===== src/rtl/branch_update_unit.sv =====
// Branch predictor update unit: 2-bit saturating counters with a coalescing write FIFO
// feeding the 1-bit prediction table. Optional statistics counters under BRANCH_STATS_EN.
module branch_update_unit #(
   parameter int unsigned INDEX_BITS = 6,
   parameter int unsigned FIFO_DEPTH = 4
) (
   input  logic                  clk,
   input  logic                  reset,
   input  logic                  branchE,
   input  logic [31:0]           pcE,
   input  logic                  predE,
   input  logic                  takenE,
   input  logic                  tbl_ready,
   output logic                  tbl_we,
   output logic [INDEX_BITS-1:0] tbl_addr,
   output logic                  tbl_wd,
   output logic                  mispredictE,
`ifdef BRANCH_STATS_EN
   output logic [31:0]           br_count,
   output logic [31:0]           mispred_count,
`endif
   output logic                  stall_req
);

   localparam int unsigned Entries = 2 ** INDEX_BITS;
   localparam int unsigned PtrW    = $clog2(FIFO_DEPTH);
   localparam int unsigned OccW    = PtrW + 1;
   localparam logic [OccW-1:0] FullOcc = OccW'(FIFO_DEPTH);

   logic [1:0]            ctrQ [Entries];
   logic [INDEX_BITS-1:0] addrQ [FIFO_DEPTH];
   logic                  wdQ [FIFO_DEPTH];
   logic [PtrW-1:0]       headQ, tailQ;
   logic [OccW-1:0]       occQ;

   logic [INDEX_BITS-1:0] idx;
   logic [1:0]            oldCnt, newCnt;
   logic                  flip, full, deq, accept, enq, coalesce;
   logic                  hitAny;
   logic [PtrW-1:0]       hitSlot, slotOff;
   logic                  unusedPc;

   assign idx      = pcE[INDEX_BITS+1:2];
   assign unusedPc = ^{pcE[31:INDEX_BITS+2], pcE[1:0]};
   assign oldCnt   = ctrQ[idx];

   always_comb begin
      newCnt = oldCnt;
      if (takenE) begin
         if (oldCnt != 2'b11) newCnt = oldCnt + 2'd1;
      end else begin
         if (oldCnt != 2'b00) newCnt = oldCnt - 2'd1;
      end
   end

   assign flip        = newCnt[1] ^ oldCnt[1];
   assign full        = (occQ == FullOcc);
   assign tbl_we      = (occQ != '0);
   assign deq         = tbl_we & tbl_ready;
   assign accept      = branchE & (~full | deq);
   assign mispredictE = branchE & (predE != takenE);
   assign stall_req   = full;
   assign tbl_addr    = tbl_we ? addrQ[headQ] : '0;
   assign tbl_wd      = tbl_we & wdQ[headQ];

   // Find a live entry with the same index; the head being dequeued this cycle is excluded.
   always_comb begin
      hitAny  = 1'b0;
      hitSlot = '0;
      slotOff = '0;
      for (int j = 0; j < FIFO_DEPTH; j++) begin
         slotOff = PtrW'(j) - headQ;
         if (!hitAny && ({1'b0, slotOff} < occQ) && !(deq && slotOff == '0) &&
             addrQ[j] == idx) begin
            hitAny  = 1'b1;
            hitSlot = PtrW'(j);
         end
      end
   end

   assign enq      = accept & flip & ~hitAny;
   assign coalesce = accept & flip & hitAny;

   always_ff @(posedge clk or posedge reset) begin
      if (reset) begin
         for (int i = 0; i < Entries; i++) ctrQ[i] <= 2'b01;
      end else if (accept) begin
         ctrQ[idx] <= newCnt;
      end
   end

   always_ff @(posedge clk or posedge reset) begin
      if (reset) begin
         headQ <= '0;
         tailQ <= '0;
         occQ  <= '0;
      end else begin
         if (deq) headQ <= headQ + 1'b1;
         if (enq) tailQ <= tailQ + 1'b1;
         if (enq && !deq)      occQ <= occQ + 1'b1;
         else if (deq && !enq) occQ <= occQ - 1'b1;
      end
   end

   // Payload needs no reset: outputs are gated by occupancy.
   always_ff @(posedge clk) begin
      if (enq) begin
         addrQ[tailQ] <= idx;
         wdQ[tailQ]   <= newCnt[1];
      end
      if (coalesce) wdQ[hitSlot] <= newCnt[1];
   end

`ifdef BRANCH_STATS_EN
   always_ff @(posedge clk or posedge reset) begin
      if (reset) begin
         br_count      <= '0;
         mispred_count <= '0;
      end else if (accept) begin
         br_count <= br_count + 32'd1;
         if (mispredictE) mispred_count <= mispred_count + 32'd1;
      end
   end
`endif

endmodule


===== config.mk =====
export PLATFORM = ihp-sg13g2
export DESIGN_NAME = branch_update_unit
export DESIGN_NICKNAME = d
export VERILOG_FILES = /design/src/rtl/branch_update_unit.sv
export SDC_FILE = /design/constraint.sdc
export NUM_CORES = 1
export LEC_CHECK = 0
export BUFFER_PORTS_ARGS = -buffer_cell sg13g2_buf_4
export CAP_MARGIN = 5
export CORE_MARGIN = 20
export CORE_UTILIZATION = 60
export DETAILED_ROUTE_END_ITERATION = 10
export MAX_ROUTING_LAYER = Metal4
export PLACE_DENSITY = 0.82
export SYNTH_ARGS = -nofsm -noshare
export SYNTH_HDL_FRONTEND = slang
export SYNTH_SLANG_ARGS = --single-unit

===== constraint.sdc =====
create_clock -name clk -period 9.25 [get_ports clk]
set_clock_uncertainty 0.1 [all_clocks]
set_input_delay 0.925 -clock clk [delete_from_list [all_inputs] [get_ports clk]]
set_output_delay 0.925 -clock clk [all_outputs]
set_load 0.02 [all_outputs]

# After elaboration in Yosys (flattened, before gate mapping)
# Memories as Yosys holds them, arrays and structs flattened.
# Cells that the tools add are included.
# totals
register_bits,135
in_bits,38
elab_cells,165
n_memories,2
ramBits,28
output_inout_bits,10
# memory_table
name,words,word_bits,read_ports,rd_clocked_by_memory_dff,write_ports,line_no,rtl
addrQ,4,6,5,0,1,31,logic [INDEX_BITS-1:0] addrQ [FIFO_DEPTH];
wdQ,4,1,1,0,1,32,logic wdQ [FIFO_DEPTH];
# classes
bitwise,12
order_cmp,6
addsub,10
n_eq_ne,7
reduce_logical,35
mux,26
# op_table
operator,n
bitwise mux 128 bit,1
== test 6 bit,4
logical AND 1 bit,18
2-to-1 mux 2 bit,9
binary-select mux 2 bit (select 6 bit),1
demux 2 bit (select 6 bit),1
less-than comparator 2 x 3 -> 1 bit,4
2-to-1 mux 1 bit,11
zero test 1 bit,9
zero test 2 bit,4
AND 1 bit,7
greater-or-equal comparator 7 bit (second input constant),1
less-than comparator 7 x 1 -> 1 bit (second input constant),1
inverter 6 -> 7 bit,1
adder 2 x 1 -> 2 bit (second input constant),3
2-to-1 mux 3 bit,2
2-to-1 mux 6 bit,1
nonzero test 2 bit,2
subtractor 1 x 2 -> 2 bit (first input constant),2
subtractor 2 bit (first input constant),2
adder 3 x 1 -> 3 bit (second input constant),1
== test 3 bit (second input constant),1
nonzero test 3 bit,1
subtractor 3 x 1 -> 3 bit (second input constant),1
7 further kinds,8

# Longest topological paths before layout
# Gate-level depths: netlist of run 1.
# logic_depth
ltp_word,28
ltp_mapped,17
mapped_depth_nobuf,10

# Worst setup path before layout of run 1
# No wires, ideal clock.
# synth_path
path_kind,input-to-reg
start,input port pcE[2]
end,memory addrQ[1][5]
required_time_ns,9.027
arrival_ns,2.545
setup_slack_ns,6.482
cell_stages,13
setup_time_ns,0.123
cell_sequence,buf_8 > buf_16 > mux2_1 > mux4_1 > a21o_1 > a221oi_1 > nand4_1 > a21oi_2 > mux2_2 > nand2_2 > buf_8 > nor3_2 > mux2_1
# synth_via
elab_chain_cells,22
# synth_rtl
element,line_no,rtl
"start, declared",10,"input logic [31:0] pcE,"
"parallel branches: the longest is 19 deep, another holds subtractor 2 x 1 -> 2 bit",n/a,
AND 1 bit *,81,assign enq = accept & flip & ~hitAny;
2-to-1 mux 1 bit *,107,if (enq) begin
2-to-1 mux 1 bit (not written as such) *,108,addrQ[tailQ] <= idx;
"end, declared",31,
# Mark *: on every way between the ends. The select of a mux whose other input is x is not followed.

# Worst setup path in the final report of run 1
# layout_path
start,input port pcE[2]
end,register ctrQ[111] (netlist name)
# layout_via
elab_chain_cells,8
# layout_rtl
element,line_no,rtl
inverter 6 -> 7 bit (not written as such) *,"45, 88",
binary-select mux 2 bit (select 6 bit),45,assign oldCnt = ctrQ[idx];
2-to-1 mux 2 bit (not written as such) (2 in series),45,
"subtractor 2 x 1 -> 2 bit, or another cell as far along",52,if (oldCnt != 2'b00) newCnt = oldCnt - 2'd1;
2-to-1 mux 2 bit (on tied branches),"52, 50",
2-to-1 mux 2 bit,49,if (takenE) begin
bitwise mux 128 bit *,88,ctrQ[idx] <= newCnt;
"end signal, assigned by index",88,
"end, declared",30,logic [1:0] ctrQ [Entries];
# Mark *: on every way between the ends. The rest lies on a longest branch, timed or not. The select of a mux whose other input is x is not followed.
# A chain may end at the register's enable or synchronous reset.

==> metrics.yaml, run 1 <==
route.detailed.drc: 0
synth_cells: 750
die-height_um: 202
path_cells: "buf_4 -> buf_1 -> buf_1 -> buf_1 -> buf_1 -> buf_1 -> nand2b_1 -> o21ai_1 -> a221oi_1 -> a221oi_1 -> and4_1 -> nand2_1 -> nand2_1 -> o21ai_1 -> buf_1 -> buf_1 -> buf_1 -> buf_1 -> mux2_1"
core_area_um2: 25700
final_nets: 908
total_power_uw: 2400
p_leak_uw: 0.628
vdd_ir_drop_max_mv: 1.19
cts_setup_buffers: 0
violations: "max-fanout violations"
cts_sinks: 163
synth.avg_cell_area_um2: 21.1
grt_util_metal4_pct: 0.429
rsz0062_at_grt: "false"
setup_violations: 0
critical_path_class: "in2reg"
slowest_stage: "buf_1"
first_pass_iters: 5
grt_usage_pct: 12.9
cts_hold_buf: 0
synth-simple-area-share_pct: 12.6
clkPwrFrac_pct: 31.0
vias: 6039
setup_tns_ns: 0
first_global_vias: 6313
final_cell_count_no_fill: 871
viasPerCell: 6.93
drive_above_1_share_pct: 9.76
synth_seq_area_share_pct: 50.5
htree_levels: 5
grt_max_degree: 17
place.gp.congestion: 0.618
dieArea_um2: 40900
portBuffers: 21
drv_fanout: 1
fin_util_pct: 69.2
cts_buffer_depth: 3
grt.busiest_layer: "Metal2"
cts_buffers: 49
num_tap_cells: 0
n_antenna_cell: 0
post_drt_wl_per_cell_um: 32.8
syn_to_final_growth_pct: 12.3
grt_use_metal2_pct: 23.0
drtAntennaViolNets: 0
synthesis.area_um2: 15800
run_status: "complete, but fails checks"
slowest_delay_ns: 0.31
synth_flop_cell: "dfrbpq_1"
finalMaxSlewViolations: 0
timing.final.crit_share_pct: 42.7
fmax_ghz: 0.253
cellInternalPower_uw: 1910
drt_iter0_drc: 423
metal3_usage_pct: 14.6
combPwrFrac_pct: 16.8
synthMuxAreaShare_pct: 26.4
tritoncts: "done"
synth_comb_area_leader: "multiplexers"
cp_common_cell: "buf_1"
cp-end-kind: "flop"
antenna_found_initial: 0
yosys_register_bits: 163
clk_latency_ns: 0.38
path_clk_slew_ns: 0.03
switching_power_uw: 486
num_rows: 42
yosysUniqueCellTypes: 38
finalHoldViolations: 0
worstMarginPinSlew_ns: 0.493
synth_compound_area_share_pct: 3.13
max-cap-violations: 0
cts_root_buf: "buf_8"
synth_xor_area_share_pct: 2.66
crit_arrival_ns: 4.10
start_util_pct: 61.6
cp-start-kind: "primary input"
wl_mm: 28.5
ys_warn_count: 1
overflow: 0
netSwitchingFraction_pct: 20.2
p_seq_share_pct: 52.2
die_w_um: 202
critPathRequiredTime_ns: 9.41
fin_crit_ns: 3.95
hold_path.class: "reg2reg"
maxSlewHeadroom_pct: 80.3
cts-resized-gates: 0
dp_hpwl_mm: 20.7
p_per_area_nw_per_um2: 135
critPathMaxFanout: 8
num_io_pins: 48
grt_pass1_wl_mm: 44.6
dp_cells: 819
==> registers in the layout (all words and copies together) (netlist names) <==
signal,count
headQ,2
addrQ,24
tailQ,2
occQ,3
wdQ,4
ctrQ,128
==> placed cells by master, fill, tap and decap left out, types with 2 or more instances in the layout <==
| cell | instances |
|---|---|
| nand3_1 | 15 |
| nor3_1 | 13 |
| a21o_1 | 2 |
| nand2b_1 | 17 |
| a221oi_1 | 5 |
| buf_1 | 79 |
| nand2_2 | 2 |
| nand3b_1 | 3 |
| buf_8 | 33 |
| nor4_1 | 9 |
| o21ai_1 | 23 |
| xnor2_1 | 20 |
| a21oi_1 | 12 |
| mux2_1 | 181 |
| and2_1 | 14 |
| mux4_1 | 23 |
| nand4_1 | 11 |
| nand2_1 | 47 |
| or2_1 | 3 |
| buf_4 | 21 |
| nor2_2 | 2 |
| xor2_1 | 9 |
| nor2_1 | 65 |
| inv_2 | 3 |
| and4_1 | 2 |
| tiehi | 28 |
| nor3_2 | 4 |
| inv_1 | 15 |
| a22oi_1 | 6 |
| nor2b_1 | 20 |
| buf_16 | 16 |
| dfrbpq_1 | 163 |
==> synthesized netlist by cell type (2+ instances only) <==
master	instances	share of area (%)
a221oi_1	5	0.46
xnor2_1	20	1.8
inv_2	3	0.14
nor3_1	13	0.75
nor3_2	4	0.41
a21oi_1	12	0.69
nand2b_1	17	0.98
and2_1	14	0.80
nor2_1	65	3.0
and4_1	2	0.18
nand3_1	15	0.86
mux4_1	23	5.5
nand2_2	2	0.14
nand3b_1	3	0.24
buf_2	13	0.75
nand2_1	47	2.2
a21o_1	2	0.16
buf_1	32	1.5
nor4_1	9	0.62
mux2_1	181	21
o21ai_1	23	1.3
xor2_1	9	0.83
nand4_1	11	0.76
or2_1	3	0.17
dfrbpq_1	163	50
inv_1	12	0.41
nor2_2	2	0.14
a22oi_1	6	0.41
buf_8	8	1.2
buf_4	4	0.37
nor2b_1	20	1.1
==> layer usage <==
layer / part of all wire [%] / up-vias / wire [µm]
Metal5: 0 / - / 0
Metal4: 3.8 / 0 / 1080
Metal3: 44 / 182 / 12500
Metal2: 52 / 2855 / 14900
Metal1: - / 3002 / -
==> layout make-up <==
class                   count  area [µm²]
multi-input cells         513        7090
clock inverters             3        16.3
repair buffers            100         878
clock buffers              49        1500
flip-flops and latches    163        7990
fillers                  1096        7910
inverters                  15        87.1
tie cells                  28         203
==> cells by family after synthesis <==
family                 count (synthesis)
AO/OA/AOI/OAI                         49
flip-flops                           163
AND/OR/NAND/NOR                      230
XOR/XNOR                              29
other                                  1
buffers and inverters                 73
multiplexers                         205
==> critical path: cells and delay by family <==
| family | cells | cell delay [ns] |
|---|---|---|
| mux | 1 | 0.14 |
| compound gates | 4 | 0.56 |
| simple gates | 4 | 0.43 |
| buf+inv | 10 | 2.02 |
==> stage by stage <==
step | worst slack (ns) | instance area, µm² | hold WS [ns]
after detailed placement | 5.02 | 16200 | 0.208
final | 5.30 | 17800 | 0.210
after CTS | 5.37 | 17800 | 0.210
after global routing | 5.11 | 17800 | 0.220
after floorplan | 5.71 | 16000 | 0.180
after global placement | 5.10 | 16200 | 0.195
==> worst paths after layout <==
check / start / end / slack, ns / cells past startpoint
worst max-delay path: pcE[2] / ctrQ[111] / 5.30 / 19
worst min-delay path: ctrQ[38] / ctrQ[38] / 0.21 / 2
worst max register to register: headQ[0] / addrQ[1][4] / 6.74 / 12
worst min register to register: ctrQ[38] / ctrQ[38] / 0.21 / 2
max in group asynchronous: reset / ctrQ[103] / 7.16 / 7
min in group asynchronous: reset / ctrQ[97] / 0.81 / 2
==> power groups by stage <==
stage | Clock (µW) | Combinational [µW] | Sequential, µW
6_report | 744 | 402 | 1250
5_1_grt | 778 | 432 | 1270
4_1_cts | 749 | 402 | 1250
3_5_place_dp | 0 | 396 | 1260
3_3_place_gp | 0 | 385 | 1250
2_1_floorplan | 0 | 313 | 1230
No activity file was read; power rests on OpenSTA's default activity.
==> run 2, diff against run 1 <==
clock period = 3.9 ns   (was 9.25 ns; I/O delays follow)
==> run 2 against run 1 <==
Net effect:
- the run still ends with max-fanout violations unresolved
- sequential cell count stayed put
- critical endpoint is now addrQ[1][4]
- via count grew 1.8%
- core utilization increased by 0.092 points
- sequential power is 140% higher
- combinational power up 140%
- die area did not move
- register-to-register slack got worse by 5.2 ns
- sequential share of layout area fell by 0.060 points
- highest routed layer unchanged
- worst hold slack lost 0.033 ns
- wire length stayed put
- setup slack worse by 4.2 ns
==> metrics.yaml, run 2 (same netlist as run 1, synthesis figures left out) <==
timing.final.crit_share_pct: 70.8
path_cells: "buf_4 -> buf_1 -> buf_1 -> buf_1 -> mux2_1 -> a221oi_1 -> o21ai_1 -> nand3b_1 -> nand4_1 -> a21oi_2 -> mux2_2 -> nand2_2 -> buf_1 -> nor3_2 -> mux2_1"
maxSlewHeadroom_pct: 79.0  # -1.4 points
p_per_area_nw_per_um2: 320  # +140%
cp-start-kind: "primary input"
num_io_pins: 48  # unchanged
cts_hold_buf: 0  # unchanged
num_tap_cells: 0  # unchanged
vdd_ir_drop_max_mv: 2.35  # +98%
route.detailed.drc: 0  # unchanged
clk_latency_ns: 0.38  # about the same
p_leak_uw: 0.631  # +0.50%
grt_max_degree: 17  # unchanged
start_util_pct: 61.6  # unchanged
viasPerCell: 7.03  # +1.4%
reg_top3: "ctrQ: 128 flops, addrQ: 24 flops, wdQ: 4 flops"
critPathMaxFanout: 8  # unchanged
core_area_um2: 25700  # unchanged
first_global_vias: 6487  # +2.8%
crit_family: "buffers and inverters"
setup_tns_ns: 0  # unchanged
n_antenna_cell: 0  # unchanged
worstMarginPinSlew_ns: 0.527  # +0.0341 ns
slowest_stage: "nor3_2"
cp_common_cell: "buf_1"
critical_path_class: "in2reg"
syn_to_final_growth_pct: 12.5
finalMaxSlewViolations: 0  # unchanged
fin_util_pct: 69.3  # +0.092 points
final_cell_mix: "181 x mux2_1, 163 x dfrbpq_1, 81 x buf_1"
cts_root_buf: "buf_8"
cts_sinks: 163  # unchanged
wl_metal2_mm: 14.6  # -2.4%
vias: 6146  # +1.8%
crit_arrival_ns: 2.91  # -1.19 ns
violations: "max-fanout violations"
rsz0062_at_grt: "false"
hold_path.class: "in2reg"
drv_fanout: 1  # unchanged
wl_metal3_mm: 12.8  # +2.1%
post_drt_wl_per_cell_um: 32.7  # -0.34%
portBuffers: 21  # unchanged
grt_usage_pct: 13.1  # +0.24 points
cp-end-kind: "flop"
first_pass_iters: 4  # -1
path_clk_slew_ns: 0.03  # about the same
final_common_cell: "mux2_1"
setup_violations: 0  # unchanged
num_rows: 42  # unchanged
dp_hpwl_mm: 20.9  # +1.1%
largest_reg_flops: 128  # unchanged
cts_setup_buffers: 0  # unchanged
worst-path-buf-inv: 5  # -5
drive_above_1_share_pct: 9.84  # +0.081 points
max-cap-violations: 0  # unchanged
overflow: 0  # unchanged
drtAntennaViolNets: 0  # unchanged
wl_mm: 28.5  # unchanged
antenna_found_initial: 0  # unchanged
critPathRequiredTime_ns: 4.05  # -5.36 ns
cts-resized-gates: 0  # unchanged
cts_buffer_depth: 3  # unchanged
tritoncts: "done"
run_status: "complete, but fails checks"
final_nets: 911  # +0.33%
dieArea_um2: 40900  # unchanged
htree_levels: 5  # unchanged
grt_pass1_wl_mm: 45.4  # +1.9%
slowest_delay_ns: 0.36  # +0.05 ns
die_w_um: 202  # unchanged
cts_buffers: 49  # unchanged
die-height_um: 202  # unchanged
fin_crit_ns: 2.76
dr_wl_metal4_mm: 1.17  # +8.8%
place.gp.congestion: 0.619  # +0.21%
fmax_ghz: 0.362
finalHoldViolations: 0  # unchanged
regMostFlops: "ctrQ"
drt_iter0_drc: 480  # +13%
run 2: cell count changes in the layout (fill, tap and decap cells not counted), sizes merged:
cell  delta
buf      +3
run 2: through the flow:
step,total power (µW),hold WS [ns],cells,instance area (µm²),setup WS [ns]
2_1_floorplan,3660,0.180,777,16000,0.896
3_3_place_gp,3880,0.197,822,16300,0.862
3_5_place_dp,3930,0.198,822,16300,0.778
4_1_cts,5700,0.149,874,17800,1.16
5_1_grt,5890,0.157,874,17800,0.971
6_report,5700,0.177,874,17800,1.14
run 2: final cells by class:
type / instances / area [µm²]
sequential: 163 / 7990
fill: 1083 / 7890
multi-input combinational: 513 / 7090
clock buffer: 49 / 1500
timing repair buffer: 103 / 902
tie: 28 / 203
inverter: 15 / 87.1
clock inverter: 3 / 16.3
run 2: worst paths after layout:
| path | cells after the start | slack, ns | to | from |
|---|---|---|---|---|
| setup / recovery | 15 | 1.14 | addrQ[1][4] | pcE[2] |
| hold / removal | 4 | 0.18 | headQ[1] | tbl_ready |
| setup reg to reg | 11 | 1.52 | addrQ[1][4] | ctrQ[61] |
| hold reg to reg | 2 | 0.21 | ctrQ[38] | ctrQ[38] |
| max in group asynchronous | 6 | 2.44 | tailQ[0] | reset |
| min in group asynchronous | 2 | 0.23 | ctrQ[104] | reset |
run 2: power by group:
| group | switching (µW) | total, µW | internal (µW) |
|---|---|---|---|
| clock | 554 | 1770 | 1220 |
| combinational | 428 | 958 | 530 |
| sequential | 178 | 2970 | 2790 |
run 2: worst reg2reg max path, stage delays in order (launching register included):
cell and delay, ns:
dfrbpq_1 0.19, mux2_1 0.13, mux4_1 0.21, a21o_1 0.13, a221oi_1 0.19, nand4_1 0.19
a21oi_2 0.10, mux2_2 0.15, nand2_2 0.06, buf_1 0.19, nor3_2 0.36, mux2_1 0.25
run 2: per-layer routing:
metal / global-route usage, % / share of wire (%) / vias up
Metal5: - / 0 / -
Metal4: 0.300 / 4.1 / 0
Metal3: 14.9 / 45 / 201
Metal2: 23.6 / 51 / 2926
Metal1: - / - / 3019
==> run 3, diff against run 2 <==
ABC_AREA = 1   (was not set)
clock period = 2.89 ns   (was 3.9 ns; I/O delays follow)
==> run 3 against run 2 <==
Net effect:
- the run still ends with max-fanout violations unresolved
- sequential share of layout area down 2.1 points
- die area up 4.3%
- sequential cell count unchanged
- cell count up 47%
- clock power up 34%
- critical endpoint is now addrQ[1][0]
- largest power group unchanged
- highest routed layer unchanged
==> metrics.yaml, run 3 <==
violations: "max-fanout violations"
die-height_um: 207  # +2.1%
portBuffers: 21  # unchanged
synth_area_leaders: "dfrbpq_1 48%, nand2_1 13%, o21ai_1 7.5%, nor2_1 5.2%, mux2_1 4.4%"
hold_path.class: "in2reg"
timing.final.crit_share_pct: 92.6
hold_end: "addrQ[1][2]"
vdd_ir_drop_max_mv: 18.7  # +700%
ys_warn_count: 1  # unchanged
yosysUniqueCellTypes: 32  # -16%
cts_sinks: 163  # unchanged
cts_setup_buffers: 0  # unchanged
combPwrFrac_pct: 17.6  # +0.8 points
start_util_pct: 61.8  # +0.17 points
p_leak_uw: 0.641  # +1.6%
overflow: 0  # unchanged
fin_util_pct: 69.2  # -0.12 points
finalMaxSlewViolations: 0  # unchanged
cts_buffers: 49  # unchanged
netSwitchingFraction_pct: 22.9  # +2.6 points
clk_latency_ns: 0.37  # about the same
place.gp.congestion: 0.581  # -6.1%
fill_cells: 1272  # +17%
yosys_register_bits: 163  # unchanged
drive_above_1_share_pct: 11.4  # +1.5 points
max-cap-violations: 0  # unchanged
hp-start: "pcE[4]"
post_drt_wl_per_cell_um: 25.1  # -23%
yosys-top-cells-count: "299 x nand2_1, 163 x dfrbpq_1, 137 x o21ai_1, 122 x inv_1, 119 x nor2_1"
first_pass_iters: 4  # unchanged
critPathMaxFanout: 8  # unchanged
htree_levels: 5  # unchanged
grt_max_degree: 17  # unchanged
switching_power_uw: 1780  # +53%
fmax_ghz: 0.374
critical_path_class: "in2reg"
viasPerCell: 6.15  # -13%
synth_seq_area_share_pct: 47.9  # -2.6 points
dp_hpwl_mm: 23.9  # +14%
first_global_vias: 7675  # +18%
regMostFlops: "ctrQ"
crit_arrival_ns: 2.82  # -0.09 ns
cp-end-kind: "flop"
grt_usage_pct: 14.3  # +1.2 points
rr_worst_depth: 12  # +1
core_area_um2: 27000  # +5.1%
min_delay_path_depth: 3  # -1
setup_ws_ns: 0.215  # -0.922 ns
cellInternalPower_uw: 5980  # +32%
cp-start-kind: "primary input"
grt_use_metal2_pct: 26.2  # +2.6 points
drtAntennaViolNets: 0  # unchanged
grt_pass1_wl_mm: 50.5  # +11%
run_status: "complete, but fails checks"
die_w_um: 207  # +2.1%
yosysMostFrequentCell: "nand2_1"
cts_buffer_depth: 3  # unchanged
dieArea_um2: 42700  # +4.3%
setup_violations: 0  # unchanged
drv_fanout: 1  # unchanged
synth.avg_cell_area_um2: 14.7  # -30%
final_area_um2: 18700  # +4.9%
synth.largest_area_cell: "dfrbpq_1"
synth_flop_cell: "dfrbpq_1"
place_area_um2: 17100  # +5.3%
route.detailed.drc: 0  # unchanged
num_rows: 43  # +2.4%
vias: 7888  # +28%
num_tap_cells: 0  # unchanged
synthesis.area_um2: 16700  # +5.4%
cts_root_buf: "buf_8"
grt.busiest_layer: "Metal2"
critPathRequiredTime_ns: 3.03  # -1.02 ns
num_io_pins: 48  # unchanged
regArea_um2: 7990  # unchanged
maxSlewHeadroom_pct: 81.4  # +2.4 points
drt_iter0_drc: 540  # +13%
grt_util_metal4_pct: 0.326  # +0.026 points
r2r_start: "headQ[0]"
final_cell_mix: "299 x nand2_1, 163 x dfrbpq_1, 137 x o21ai_1"
final_common_cell: "nand2_1"
p_per_area_nw_per_um2: 416  # +30%
r2r_setup_slack_ns: 0.74  # -0.78 ns
wl_mm: 32.2  # +13%
n_antenna_cell: 0  # unchanged
largest_reg_flops: 128  # unchanged
worstMarginPinSlew_ns: 0.467  # -0.0597 ns
fin_crit_ns: 2.67
dp_slack_ns: 0.183  # -0.596 ns
reg_top3: "ctrQ: 128 flops, addrQ: 24 flops, wdQ: 4 flops"
p_seq_share_pct: 51.8  # -0.3 points
clkPwrFrac_pct: 30.6  # -0.5 points
antenna_found_initial: 0  # unchanged
yosysTopAreaCellShare_pct: 47.9  # -2.6 points
rsz0062_at_grt: "false"
tritoncts: "done"
finalHoldViolations: 0  # unchanged
path_clk_slew_ns: 0.03  # about the same
r2r_end: "addrQ[1][0]"
setup_tns_ns: 0  # unchanged
multi_input_area_um2: 7160  # +0.95%
synth_cells: 1135  # +51%
final_nets: 1319  # +45%
syn_to_final_growth_pct: 12.0
metal3_usage_pct: 16.0  # +1.1 points
run 3: layout make-up:
| cell class | instances | area share, % |
|---|---|---|
| tie cells | 28 | 1.09 |
| inverters | 128 | 3.97 |
| clock buffers | 49 | 8.06 |
| flip-flops and latches | 163 | 42.8 |
| multi-input cells | 794 | 38.4 |
| clock inverters | 3 | 0.0875 |
| repair buffers | 117 | 5.67 |
run 3: metrics by stage:
| stage | hold WS (ns) | std cells | power, µW |
|---|---|---|---|
| 4_1_cts | 0.000387 | 1281 | 7760 |
| 3_5_place_dp | 0.183 | 1229 | 5370 |
| 5_1_grt | 0.0207 | 1282 | 8070 |
| 6_report | 0.0583 | 1282 | 7760 |
| 3_3_place_gp | 0.180 | 1229 | 5320 |
| 2_1_floorplan | 0.166 | 1162 | 4940 |
run 3: logic make-up after synthesis:
logic type	Yosys count	share of synthesized area, %
AO/OA/AOI/OAI	184	10.2
multiplexers	40	4.35
AND/OR/NAND/NOR	543	26.0
other	1	0.0435
XOR/XNOR	27	2.35
flip-flops	163	47.9
buffers and inverters	177	9.10
run 3: power by group through the flow:
| stage | logic [µW] | clock network (µW) | registers [µW] |
|---|---|---|---|
| 3_5_place_dp | 1340 | 0 | 4040 |
| 6_report | 1370 | 2380 | 4020 |
| 3_3_place_gp | 1300 | 0 | 4020 |
| 2_1_floorplan | 984 | 0 | 3960 |
| 5_1_grt | 1520 | 2500 | 4050 |
| 4_1_cts | 1350 | 2390 | 4020 |
run 3: critical path, stage by stage:
cell	delay [ns]
buf_4	0.07
dlygate4sd3_1	0.43
inv_8	0.05
nor3_2	0.37
buf_1	0.22
nand2_1	0.08
nand2_1	0.05
nor2_1	0.05
nand2_1	0.04
nand2_1	0.05
nand2_1	0.06
nor2_1	0.05
nand2_2	0.05
a21oi_2	0.09
nor3_2	0.17
nand3_1	0.22
inv_2	0.07
nand2_2	0.14
buf_1	0.16
o21ai_1	0.10
run 3: timing repair:
item,CTS,global route
endpoints found under the hold margin,0,3
setup endpoints to repair,0,0
hold buffers,0,1
resized for setup,0,0
run 3: how the worst max path moves through the flow:
| stage | from | endpoint | slack (ns) | cells past startpoint |
|---|---|---|---|---|
| CTS | pcE[3] | addrQ[1][0] | 0.57 | 19 |
| floorplan | pcE[3] | addrQ[1][5] | 0.98 | 19 |
| finish | pcE[3] | addrQ[1][0] | 0.22 | 20 |
| detailed placement | pcE[4] | addrQ[1][0] | 0.18 | 19 |
| global placement | pcE[3] | addrQ[1][0] | 0.27 | 20 |
| global route | pcE[3] | addrQ[3][3] | 0.09 | 20 |
run 3: per-layer routing:
layer | wire length, µm | share of wire, %
Metal2 | 16100 | 50
Metal3 | 13900 | 43
Metal4 | 2160 | 6.7
Metal5 | 0 | 0
